### src/rtl/agc_sequencer.sv
// agc_sequencer: program counter, instruction fetch and per-opcode micro-cycle
// sequencing for the AGC datapath. Every control output is a registered Moore output.
module agc_sequencer #(
    parameter logic [11:0] RESET_PC = 12'o2000,
    parameter logic [2:0]  ALU_ADD  = 3'd0,
    parameter logic [2:0]  ALU_AND  = 3'd1
) (
    input  logic        i_clk,
    input  logic        i_reset,
    input  logic        i_run,
    input  logic [15:0] i_mem_data,
    input  logic        i_acc_sign,
    input  logic        i_acc_zero,
    output logic [11:0] o_pc_addr,
    output logic [2:0]  o_alu_op,
    output logic [1:0]  o_maddr_mux,
    output logic [1:0]  o_a_mux,
    output logic [1:0]  o_x_mux,
    output logic [1:0]  o_y_mux,
    output logic [1:0]  o_z_mux,
    output logic [1:0]  o_q_mux,
    output logic        o_lp_mux,
    output logic        o_b_mux,
    output logic        o_lp_we,
    output logic        o_g_we,
    output logic        o_q_we,
    output logic        o_b_we,
    output logic        o_a_we,
    output logic        o_y_we,
    output logic        o_x_we,
    output logic        o_z_we,
    output logic        o_mem_we,
    output logic        o_busy,
    output logic        o_instr_done
);

    typedef enum logic [2:0] {
        S_IDLE, S_F0, S_F1, S_E0, S_E1, S_E2, S_E3
    } state_t;

    localparam logic [2:0] OP_TC    = 3'd0;
    localparam logic [2:0] OP_CCS   = 3'd1;
    localparam logic [2:0] OP_XCH   = 3'd3;
    localparam logic [2:0] OP_CS    = 3'd4;
    localparam logic [2:0] OP_TS    = 3'd5;
    localparam logic [2:0] OP_AD    = 3'd6;
    localparam logic [2:0] OP_MASK  = 3'd7;

    typedef struct packed {
        logic [2:0] alu_op;
        logic [1:0] maddr_mux;
        logic [1:0] a_mux;
        logic [1:0] x_mux;
        logic [1:0] y_mux;
        logic [1:0] z_mux;
        logic [1:0] q_mux;
        logic       lp_mux;
        logic       b_mux;
        logic       lp_we;
        logic       g_we;
        logic       q_we;
        logic       b_we;
        logic       a_we;
        logic       y_we;
        logic       x_we;
        logic       z_we;
        logic       mem_we;
        logic       busy;
        logic       instr_done;
    } ctrl_t;

    state_t      r_state;
    logic [14:0] r_ir;
    logic [11:0] r_pc;
    ctrl_t       r_ctrl;

    state_t      w_nextState;
    logic [14:0] w_nextIr;
    logic [11:0] w_nextPc;
    logic [11:0] w_skip;
    logic [2:0]  w_op;
    logic [1:0]  w_eIdx;
    logic        w_inExec;
    logic        w_isLast;
    logic        w_unused;

    function automatic logic [1:0] execIndex(input state_t s);
        case (s)
            S_E1:    execIndex = 2'd1;
            S_E2:    execIndex = 2'd2;
            S_E3:    execIndex = 2'd3;
            default: execIndex = 2'd0;
        endcase
    endfunction

    function automatic logic [1:0] lastIdx(input logic [2:0] op);
        case (op)
            OP_CCS, OP_CS:          lastIdx = 2'd2;
            OP_XCH, OP_AD, OP_MASK: lastIdx = 2'd3;
            default:                lastIdx = 2'd0;
        endcase
    endfunction

    // Control word for a given state/opcode; registered one cycle ahead of use.
    function automatic ctrl_t decode(input state_t s, input logic [2:0] op);
        ctrl_t      c;
        logic [1:0] e;
        c        = '0;
        c.alu_op = ALU_ADD;
        e        = execIndex(s);
        case (s)
            S_F0: c.busy = 1'b1;
            S_F1: begin
                c.busy = 1'b1;
                c.b_we = 1'b1;
            end
            S_E0, S_E1, S_E2, S_E3: begin
                c.busy       = 1'b1;
                c.instr_done = (e == lastIdx(op));
                case (op)
                    OP_CCS: begin
                        if (e == 2'd0) c.maddr_mux = 2'd1;
                        if (e == 2'd1) c.a_we = 1'b1;
                    end
                    OP_XCH: begin
                        case (e)
                            2'd0: c.maddr_mux = 2'd1;
                            2'd1: c.g_we = 1'b1;
                            2'd2: begin
                                c.maddr_mux = 2'd1;
                                c.mem_we    = 1'b1;
                            end
                            default: begin
                                c.a_we  = 1'b1;
                                c.a_mux = 2'd3;
                            end
                        endcase
                    end
                    OP_CS: begin
                        if (e == 2'd0) c.maddr_mux = 2'd1;
                        if (e == 2'd1) c.a_we = 1'b1;
                        if (e == 2'd2) begin
                            c.a_we  = 1'b1;
                            c.a_mux = 2'd2;
                        end
                    end
                    OP_TS: begin
                        c.maddr_mux = 2'd1;
                        c.mem_we    = 1'b1;
                    end
                    OP_AD, OP_MASK: begin
                        case (e)
                            2'd0: c.maddr_mux = 2'd1;
                            2'd1: begin
                                c.x_we  = 1'b1;
                                c.x_mux = 2'd3;
                                c.y_we  = 1'b1;
                                c.y_mux = 2'd0;
                            end
                            2'd2: c.alu_op = (op == OP_MASK) ? ALU_AND : ALU_ADD;
                            default: begin
                                c.a_we  = 1'b1;
                                c.a_mux = 2'd1;
                            end
                        endcase
                    end
                    default: ;
                endcase
            end
            default: ;
        endcase
        return c;
    endfunction

    assign w_unused = ^i_mem_data[15];

    always_comb begin
        w_op     = r_ir[14:12];
        w_eIdx   = execIndex(r_state);
        w_inExec = (r_state == S_E0) || (r_state == S_E1) ||
                   (r_state == S_E2) || (r_state == S_E3);
        w_isLast = w_inExec && (w_eIdx == lastIdx(w_op));
        // CCS skip: +nonzero=0, +0=1, -nonzero=2, -0=3
        w_skip   = {10'd0, i_acc_sign, i_acc_zero};
        w_nextIr = (r_state == S_F1) ? i_mem_data[14:0] : r_ir;
        w_nextPc = r_pc;
        if (w_isLast) begin
            case (w_op)
                OP_TC:   w_nextPc = r_ir[11:0];
                OP_CCS:  w_nextPc = r_pc + 12'd1 + w_skip;
                default: w_nextPc = r_pc + 12'd1;
            endcase
        end
        w_nextState = S_IDLE;
        case (r_state)
            S_IDLE:  w_nextState = i_run ? S_F0 : S_IDLE;
            S_F0:    w_nextState = S_F1;
            S_F1:    w_nextState = S_E0;
            S_E0:    w_nextState = S_E1;
            S_E1:    w_nextState = S_E2;
            S_E2:    w_nextState = S_E3;
            default: w_nextState = S_IDLE;
        endcase
        if (w_isLast) w_nextState = i_run ? S_F0 : S_IDLE;
    end

    always_ff @(posedge i_clk) begin
        if (i_reset) begin
            r_state <= S_IDLE;
            r_pc    <= RESET_PC;
            r_ir    <= '0;
            r_ctrl  <= decode(S_IDLE, 3'd0);
        end else begin
            r_state <= w_nextState;
            r_pc    <= w_nextPc;
            r_ir    <= w_nextIr;
            r_ctrl  <= decode(w_nextState, w_nextIr[14:12]);
        end
    end

    assign o_pc_addr    = r_pc;
    assign o_alu_op     = r_ctrl.alu_op;
    assign o_maddr_mux  = r_ctrl.maddr_mux;
    assign o_a_mux      = r_ctrl.a_mux;
    assign o_x_mux      = r_ctrl.x_mux;
    assign o_y_mux      = r_ctrl.y_mux;
    assign o_z_mux      = r_ctrl.z_mux;
    assign o_q_mux      = r_ctrl.q_mux;
    assign o_lp_mux     = r_ctrl.lp_mux;
    assign o_b_mux      = r_ctrl.b_mux;
    assign o_lp_we      = r_ctrl.lp_we;
    assign o_g_we       = r_ctrl.g_we;
    assign o_q_we       = r_ctrl.q_we;
    assign o_b_we       = r_ctrl.b_we;
    assign o_a_we       = r_ctrl.a_we;
    assign o_y_we       = r_ctrl.y_we;
    assign o_x_we       = r_ctrl.x_we;
    assign o_z_we       = r_ctrl.z_we;
    assign o_mem_we     = r_ctrl.mem_we;
    assign o_busy       = r_ctrl.busy;
    assign o_instr_done = r_ctrl.instr_done;

endmodule

### config.mk
export PLATFORM = asap7
export DESIGN_NAME = agc_sequencer
export DESIGN_NICKNAME = d
export VERILOG_FILES = /design/src/rtl/agc_sequencer.sv
export SDC_FILE = /design/constraint.sdc
export NUM_CORES = 1
export LEC_CHECK = 0
export BUFFER_PORTS_ARGS = -buffer_cell BUFx2_ASAP7_75t_R
export CORE_MARGIN = 1.5
export CORE_UTILIZATION = 55
export CORNER = TC
export CTS_CLUSTER_SIZE = 12
export DETAILED_ROUTE_END_ITERATION = 7
export PLACE_DENSITY = 0.77
export SYNTH_ARGS = -nofsm -noshare
export SYNTH_HDL_FRONTEND = slang
export SYNTH_SLANG_ARGS = --single-unit
### constraint.sdc
# times in ps, capacitances in fF
create_clock -name i_clk -period 613 [get_ports i_clk]
set_clock_uncertainty 20 [all_clocks]
set_input_delay 122.6 -clock i_clk [delete_from_list [all_inputs] [get_ports i_clk]]
set_output_delay 122.6 -clock i_clk [all_outputs]
set_load 10 [all_outputs]
==> metrics.md, run 1 <==
| Metric | Value |
|---|---|
| Cell Chain, Critical Path | `INVx1 > AND2x2 > OA211x2 > OR3x1 > OA211x2 > OAI21x1 > OA211x2` |
| CP max-delay cell | `DFFHQNx1` |
| CTS clk-pin slew, worst paths | `between 30 and 40 ps` |
| Post-synth ARST share | `0` |
| Max Cap Viol | `0` |
| Die Width | `11.5 um` |
| Site Rows | `31` |
| Tcrit/Tclk final | `0.725` |
| Clk buf depth | `2` |
| Ant. Diodes | `0` |
| Cts repair resizes | `0` |
| Core area | `71.4 um^2` |
| CP endpoint kind | `flop` |
| RSZ-0062 raised after global routing | `no` |
| CTS buffer count | `5` |
| Hold buffers post-CTS | `0` |
| Min-Delay Path Class | `flop to flop` |
| Power Density | `about 5400 nW/um^2` |
| Setup TNS | `0 ps` |
| CP Capture Point | `o_pc_addr[3]$_SDFFE_PP0P_` |
| Area growth from synthesis to layout | `10.1%` |
| Final Hold Viols | `0` |
| Slowest stage delay, CP | `100 ps` |
| Final Slew Violations | `0` |
| Min Tclk post-route | `roughly 440 ps` |
| Hold Path Depth | `1` |
| DP Wirelength | `roughly 600 um` |
| Final setup violation count | `0` |
| Synthesized area per cell | `approximately 0.12 um^2` |
| Worst setup margin | `~170 ps` |
| Die height | `~12 um` |
| Grt total ovfl | `0` |
| First-pass GRT wire length | `approximately 1300 um` |
| Placer Congestion | `roughly 0.55` |
| Post-Synthesis Cells | `around 340` |
| Delay-heaviest family, CP | `compound AO/OA/AOI/OAI gates` |
| Crit. Startpoint | `r_ir[12]$_SDFF_PP0_` |
| Share of cells above drive strength 1 | `0.385` |
| Pre-CTS setup slack | `between 150 and 200 ps` |
| Critical Path Fanout Max | `14` |
| CTS tree | `built` |
| Sequential area share after synthesis | `0.298` |
| Design area | `between 40 and 50 um^2` |
| CP arrival | `468 ps` |
| Post-synth top area cell | `DFFHQNx1` |
| Reg-to-Reg Start | `r_ir[12]$_SDFF_PP0_` |
| Worst Setup Start Kind | `flop` |
| Post-synth cell types | `36` |
| Peak VDD IR | `0.00160 V` |
| Dpl cell area | `43.0 um^2` |
| Levels on crit path | `7` |
| Clk sinks | `41` |
| Layout Nets | `384` |
| Drt pass-1 iters | `4` |
| Leak | `about 41 nW` |
| Vias in the first global route | `~2700` |
| I/O pin total | `61` |
| Kind of critical path | `flop to flop` |
| Via count | `approximately 3000` |
| Number of setup buffers added after CTS | `0` |
| Top post-synthesis cells by area | `DFFHQNx1, OA211x2, BUFx2` |
| Synthesis Warnings | `1` |
| Dominant synthesized flop cell | `DFFHQNx1` |
| Initial Util | `0.563` |
| CP dominant cell by count | `OA211x2` |
| Worst-Margin Slew | `about 160 ps` |
| FMAX | `2.25 GHz` |
| Tot GR Track Use | `0.0702` |
| Largest net degree at the start of global routing | `27` |
| WL final | `about 780 um` |
| Flop-to-flop setup slack | `~170 ps` |
| PortBufs | `45` |
| Reg2Reg Capture Point | `o_pc_addr[3]$_SDFFE_PP0P_` |
| Vias/cell | `7.06` |
| Hold Startpoint | `o_pc_addr[11]$_SDFFE_PP0P_` |
| Slew HR | `0.514` |
| Wire per inst | `around 1.8 um` |
| Post-synthesis sequential element count | `41` |
| Die Area | `133 um^2` |
| CTS root buf | `BUFx2` |
| CTS H-tree depth | `2` |
| Req. time, crit path | `636 ps` |
| Yosys top cell area share | `0.298` |
| Synthesized area | `between 40 and 50 um^2` |
| Commonest cells in the synthesized netlist | `DFFHQNx1, INVx1, BUFx2` |
| Final ANT Viol Nets | `0` |
| Drt first-iter violations | `69` |
| Residual DRC | `0` |
| Buf/Inv on CP | `1` |
| Status | `complete, no violations` |
| Reg2Reg Depth | `7` |
| Most frequent cell after synthesis | `DFFHQNx1` |
| Worst-Skew Late Latency | `55 ps` |
cells in the final DEF (no fill, tap or decap), types with 2 or more instances in the layout:
cell       n
AND2x2    16
AND3x1    20
AND4x1     8
AO21x1    16
AO221x1    2
AOI211x1   4
AOI21x1    4
AOI221x1   2
AOI22x1    2
BUFx10     2
BUFx2     50
DFFHQNx1  41
INVx1     36
NAND2x1   24
NOR2x1     8
NOR3x1     3
OA211x2   30
OA21x2    16
OAI21x1    6
OR2x2      5
OR3x1     18
OR4x1      5
OR5x1      7
TIELOx1   14
XNOR2x2   13
XOR2x2     2
flip-flops by register name, summed over array words and instances, names as in the netlist, 2 cells and up:
register	count
r_ir	15
o_pc_addr	12
r_state	3
o_a_mux	2
worst min-delay path by stage:
| stage | slack (ps) | end |
|---|---|---|
| 2_1_floorplan | 39 | o_pc_addr[11]$_SDFFE_PP0P_ |
| 3_3_place_gp | 41 | o_pc_addr[11]$_SDFFE_PP0P_ |
| 3_5_place_dp | 42 | o_pc_addr[11]$_SDFFE_PP0P_ |
| 4_1_cts | 41 | o_pc_addr[11]$_SDFFE_PP0P_ |
| 5_1_grt | 44 | o_pc_addr[11]$_SDFFE_PP0P_ |
| 6_report | 40 | o_pc_addr[11]$_SDFFE_PP0P_ |
per-layer routing:
layer,wire [um],vias to the layer above,track usage
M7,0,-,0
M6,0,0,0
M5,24,0,0.0183
M4,93,25,0.0278
M3,343,182,0.127
M2,320,1605,0.170
M1,-,1197,-
cells by family after synthesis:
logic type | synth area share
simple gates | 0.270
compound gates | 0.252
buf+inv | 0.111
flops | 0.298
xor+xnor | 0.0642
fa+ha+maj | 0.00327
other cells | 0.00109
stage by stage:
step                 util  hold WS, ps  total power [mW]  std cells
finish              0.619         40.5             0.240        426
global route        0.619         43.8             0.247        426
CTS                 0.619         40.7             0.241        426
detailed placement  0.602         41.9             0.179        418
global placement    0.602         41.3             0.178        418
floorplan               -         38.7             0.172        348
where the power goes:
group          switching (mW)  total (mW)  internal (mW)
logic                  0.0463      0.0760         0.0297
clock network          0.0267      0.0648         0.0381
registers             0.00930      0.0991         0.0897
total                  0.0823       0.240          0.157
layout make-up:
type                            count  area (um^2)
Sequential cell                    41         12.0
Timing Repair Buffer               46         3.37
Tie cell                           14        0.612
Clock buffer                        8         1.21
Inverter                           36         1.57
Fill cell                         387         27.2
Tap cell                           62         1.81
Multi-Input combinational cell    219         23.7
Note: power is estimated with default switching activity, not from simulation.
==> run 2: changes to the inputs <==
- clock period: 613 -> 420 ps (I/O delays scaled with it)
==> run 2 against run 1 <==
Register-to-register slack worse by 120 ps. Core utilization is 1.3 points higher. Clock power increased by 25%. Sequential share of layout area shrank 0.55 points. Die area stayed put. Cell count up 3.1%. Fmax is 19% higher. Global-route usage rose by 0.27 points. Sequential power grew 43%. Combinational power grew 55%. Count of clock-buffer cells in the layout down 1. Critical endpoint is now o_pc_addr[11]$_SDFFE_PP0P_. Highest routed layer unchanged.
==> metrics.md, run 2 (synthesized netlist as in run 1, its figures left out) <==
| Metric | Value |
|---|---|
| Reg-to-Reg Start | `o_pc_addr[0]$_SDFFE_PP0P_` |
| FMAX | `2.68 GHz` |
| Drt first-iter violations | `a little under 100` |
| CTS H-tree depth | `2` |
| Final hold slack | `about 29 ps` |
| Drt pass-1 iters | `4` |
| Dpl cell area | `~44 um^2` |
| Die height | `11.5 um` |
| Post-Route Utilization | `0.632` |
| Kind of critical path | `flop to flop` |
| Site Rows | `31` |
| Tcrit/Tclk final | `0.888` |
| Cell Chain, Critical Path | `OR5x1 > OR5x1 > OR3x1 > XNOR2x1 > OR3x1 > AO21x1 > AOI221x1` |
| Clk sinks | `41` |
| Setup TNS | `0 ps` |
| Ant. Diodes | `0` |
| Share of cells above drive strength 1 | `0.406` |
| Worst-Margin Slew | `around 93 ps` |
| I/O pin total | `slightly above 60` |
| Pre-CTS setup slack | `54.3 ps` |
| Slowest stage delay, CP | `~81 ps` |
| Peak VDD IR | `approximately 0.0026 V` |
| CTS tree | `built` |
| Reg2Reg Capture Point | `o_pc_addr[11]$_SDFFE_PP0P_` |
| Min Tclk post-route | `between 300 and 400 ps` |
| Worst Setup Start Kind | `flop` |
| DP Wirelength | `~630 um` |
| PortBufs | `45` |
| Slew HR | `0.708` |
| Design area | `between 40 and 50 um^2` |
| Clk buf depth | `2` |
| Die Area | `~130 um^2` |
| Wire per inst | `about 1.8 um` |
| Via count | `3046` |
| WL final | `approximately 810 um` |
| Area growth from synthesis to layout | `12.4%` |
| Residual DRC | `0` |
| Req. time, crit path | `approximately 440 ps` |
| Final setup violation count | `0` |
| Vias/cell | `between 6 and 7` |
| Tot GR Track Use | `0.0730` |
| Worst-Skew Late Latency | `around 56 ps` |
| Commonest cells after routing, fill and taps aside | `BUFx2, DFFHQNx1, INVx1, OA211x2, NAND2x1` |
| Flop-to-flop setup slack | `around 47 ps` |
| Critical Path Fanout Max | `8` |
| Hold buffers post-CTS | `0` |
| Most common cell after layout, fill and taps aside | `BUFx2` |
| Core area | `71.4 um^2` |
| CTS buffer count | `5` |
| Max Cap Viol | `0` |
| Final Slew Violations | `0` |
| Placer Congestion | `approximately 0.56` |
| Leak | `43.2 nW` |
| Crit. Startpoint | `o_pc_addr[0]$_SDFFE_PP0P_` |
| Initial Util | `0.563` |
| Number of setup buffers added after CTS | `0` |
| Grt total ovfl | `0` |
| Layout Nets | `just under 400` |
| CP Capture Point | `o_pc_addr[11]$_SDFFE_PP0P_` |
| CTS root buf | `BUFx2` |
| Vias in the first global route | `2740` |
| Cts repair resizes | `0` |
| CP endpoint kind | `flop` |
| Final ANT Viol Nets | `0` |
| Final Hold Viols | `0` |
| CTS clk-pin slew, worst paths | `between 30 and 40 ps` |
| RSZ-0062 raised after global routing | `no` |
| Status | `complete, no violations` |
| Die Width | `11.5 um` |
| Min-Delay Path Class | `primary input to flop` |
| Largest Register | `r_ir` |
| CP max-delay cell | `DFFHQNx1` |
| CP arrival | `392 ps` |
| Power Density | `7560 nW/um^2` |
| Worst setup margin | `47.2 ps` |
| Reg2Reg Depth | `7` |
| Largest net degree at the start of global routing | `23` |
| Max reg flops | `15` |
| First-pass GRT wire length | `approximately 1300 um` |
## run 2: how the worst min path moves through the flow
stage | cells past startpoint | startpoint | to | slack, ps
after floorplan | 1 | o_pc_addr[11]$_SDFFE_PP0P_ | o_pc_addr[11]$_SDFFE_PP0P_ | 39
after global placement | 1 | o_pc_addr[11]$_SDFFE_PP0P_ | o_pc_addr[11]$_SDFFE_PP0P_ | 41
after detailed placement | 1 | o_pc_addr[11]$_SDFFE_PP0P_ | o_pc_addr[11]$_SDFFE_PP0P_ | 42
after CTS | 2 | i_reset | o_pc_addr[9]$_SDFFE_PP0P_ | 29
after global routing | 2 | i_reset | o_pc_addr[5]$_SDFFE_PP0P_ | 28
final | 2 | i_reset | o_pc_addr[9]$_SDFFE_PP0P_ | 29
## run 2: layout make-up
cell class | instances | area [um^2]
Clock buffer | 7 | 0.919
Clock inverter | 1 | 0.0729
Fill cell | 413 | 26.3
Inverter | 36 | 1.57
Multi-Input combinational cell | 219 | 23.7
Sequential cell | 41 | 12.0
Tap cell | 62 | 1.81
Tie cell | 14 | 0.612
Timing Repair Buffer | 59 | 4.51
## run 2: per-layer routing
layer	global-route usage	wire length, um	up-vias
M7	0	0	-
M6	0	0	0
M4	0.0263	85	29
M3	0.135	369	198
M5	0.0165	19	0
M1	-	-	1222
M2	0.178	334	1597
## run 2: per-stage QoR
stage                     instances  total power [mW]
after floorplan                 348             0.251
after global placement          431             0.264
after detailed placement        431             0.265
after CTS                       439             0.342
after global routing            439             0.351
final                           439             0.341
## run 2: power by group
group          total, mW  internal, mW  switching, mW
Clock             0.0810        0.0410         0.0400
Sequential         0.142         0.131         0.0109
Combinational      0.118        0.0466         0.0717
Total              0.341         0.219          0.123
## run 2: worst max-delay path: cells and delay by family (launching register included)
| kind | cells | cell delay [ps] |
|---|---|---|
| AOI/OAI and AO/OA | 2 | 37 |
| xor gates and xnor gates | 1 | 31 |
| and+or+nand+nor | 4 | 187 |
| DFF | 1 | 81 |
==> run 3: changes to the inputs <==
- CTS_BUF_LIST: default -> BUFx4_ASAP7_75t_R BUFx8_ASAP7_75t_R
- TNS_END_PERCENT: default -> 100
==> run 3 against run 2 <==
Count of clock-buffer cells in the layout down 1. Sequential cell count unchanged. Cell count unchanged. Critical endpoint is now o_a_we$_SDFF_PP0_.
==> metrics.md, run 3 (synthesized netlist as in run 1, its figures left out) <==
| Metric | Value |
|---|---|
| Die Width | `between 10 and 15 um` |
| Layout Nets | `just under 400` |
| Wire per inst | `around 1.8 um` |
| Sequential Area | `12.0 um^2` |
| Final Hold Viols | `0` |
| Die Area | `roughly 130 um^2` |
| Flop-to-flop setup slack | `around 52 ps` |
| Pre-CTS setup slack | `between 50 and 60 ps` |
| Residual DRC | `0` |
| CP Capture Point | `o_a_we$_SDFF_PP0_` |
| Drt first-iter violations | `between 100 and 150` |
| Hold buffers post-CTS | `0` |
| Largest net degree at the start of global routing | `23` |
| Initial Util | `0.563` |
| Cts repair resizes | `0` |
| Max Cap Viol | `0` |
| Power Density | `7370 nW/um^2` |
| M4 wire length | `roughly 90 um` |
| Ant. Diodes | `0` |
| Site Rows | `31` |
| Via count | `approximately 3000` |
| Drt pass-1 iters | `3` |
| DP Wirelength | `~630 um` |
| Worst-Margin Slew | `about 91 ps` |
| Placer Congestion | `roughly 0.56` |
| WL M3 | `361 um` |
| Final setup violation count | `0` |
| Wl on M2 | `between 300 and 400 um` |
| Fillers | `417` |
| I/O pin total | `61` |
| Crit. Startpoint | `r_ir[14]$_SDFF_PP0_` |
| Kind of critical path | `flop to flop` |
| Vias in the first global route | `2729` |
| Clk sinks | `41` |
| First-pass GRT wire length | `between 1000 and 1500 um` |
| Tcrit/Tclk final | `0.876` |
| Area growth from synthesis to layout | `12.0%` |
| RSZ-0062 raised after global routing | `no` |
| Vias/cell | `7.04` |
| Die height | `11.5 um` |
| Reg2Reg Depth | `8` |
| Reg2Reg Capture Point | `o_a_we$_SDFF_PP0_` |
| Reg-to-Reg Start | `r_ir[14]$_SDFF_PP0_` |
| Final ANT Viol Nets | `0` |
| Share of cells above drive strength 1 | `0.406` |
| Commonest cells after routing, fill and taps aside | `BUFx2, DFFHQNx1, INVx1, OA211x2, NAND2x1` |
| Peak VDD IR | `0.00210 V` |
| Worst setup margin | `roughly 52 ps` |
| PortBufs | `between 40 and 50` |
| Final hold slack | `roughly 32 ps` |
| Status | `complete, no violations` |
| Area of the multi-input gates | `between 20 and 25 um^2` |
| Tot Pwr | `332 uW` |
| Leak | `43.0 nW` |
| Setup TNS | `0 ps` |
| FMAX | `2.72 GHz` |
| CTS buffer count | `5` |
| Worst Setup Start Kind | `flop` |
| CTS clk-pin slew, worst paths | `around 26 ps` |
| Slew HR | `0.715` |
| CTS root buf | `BUFx4` |
| Clk buf depth | `2` |
| Tot GR Track Use | `0.0722` |
| Number of setup buffers added after CTS | `0` |
| CP endpoint kind | `flop` |
| Min-Delay Path Class | `primary input to flop` |
| CTS H-tree depth | `2` |
| Final Slew Violations | `0` |
| CP arrival | `around 390 ps` |
| Most common cell after layout, fill and taps aside | `BUFx2` |
| Core area | `71.4 um^2` |
| Worst-Skew Late Latency | `57 ps` |
| Critical Path Fanout Max | `7` |
| Grt total ovfl | `0` |
| Largest Register | `r_ir` |
| Max reg flops | `15` |
| CTS tree | `built` |
| Req. time, crit path | `445 ps` |
| Min Tclk post-route | `between 300 and 400 ps` |
| WL final | `approximately 810 um` |
## run 3: per-layer routing
metal | part of all wire | vias to the layer above | track usage
M7 | 0 | - | 0
M6 | 0 | 0 | 0
M5 | 0.024 | 0 | 0.0146
M4 | 0.11 | 26 | 0.0245
M3 | 0.45 | 195 | 0.133
M2 | 0.42 | 1646 | 0.180
M1 | - | 1222 | -
## run 3: final cells by class
class | instances | area share
multi-input combinational | 219 | 0.527
sequential | 41 | 0.266
timing repair buffer | 59 | 0.100
tap | 62 | 0.0402
inverter | 36 | 0.0350
clock buffer | 6 | 0.0152
tie | 14 | 0.0136
clock inverter | 2 | 0.00356
## run 3: worst min-delay path by stage
stage | slack, ps | endpoint | depth (start not counted) | start
after floorplan | 39 | o_pc_addr[11]$_SDFFE_PP0P_ | 1 | o_pc_addr[11]$_SDFFE_PP0P_
after global placement | 41 | o_pc_addr[11]$_SDFFE_PP0P_ | 1 | o_pc_addr[11]$_SDFFE_PP0P_
after detailed placement | 42 | o_pc_addr[11]$_SDFFE_PP0P_ | 1 | o_pc_addr[11]$_SDFFE_PP0P_
after CTS | 32 | o_pc_addr[9]$_SDFFE_PP0P_ | 2 | i_reset
after global routing | 32 | o_pc_addr[5]$_SDFFE_PP0P_ | 2 | i_reset
final | 32 | o_pc_addr[5]$_SDFFE_PP0P_ | 2 | i_reset
## run 3: worst max-delay path: stages, from the launching register on
cell and delay, ps:
DFFHQNx1 80, BUFx3 34, XNOR2x2 36, OR3x1 29
AND3x1 22, OR4x1 50, NOR3x1 25, AO211x2 30
AND4x1 30
## run 3: report_power, final
group          switching [mW]  internal [mW]  leakage [nW]
Combinational          0.0716         0.0466          32.9
Sequential             0.0110          0.131          9.06
Clock                  0.0396         0.0317          1.01
Total                   0.122          0.210          43.0
## run 3: stage by stage
| step | instances | instance area [um^2] | util |
|---|---|---|---|
| after floorplan | 348 | 40.8 | - |
| after global placement | 431 | 44.2 | 0.618 |
| after detailed placement | 431 | 44.2 | 0.618 |
| after CTS | 439 | 45.0 | 0.630 |
| after global routing | 439 | 45.0 | 0.630 |
| final | 439 | 45.0 | 0.630 |
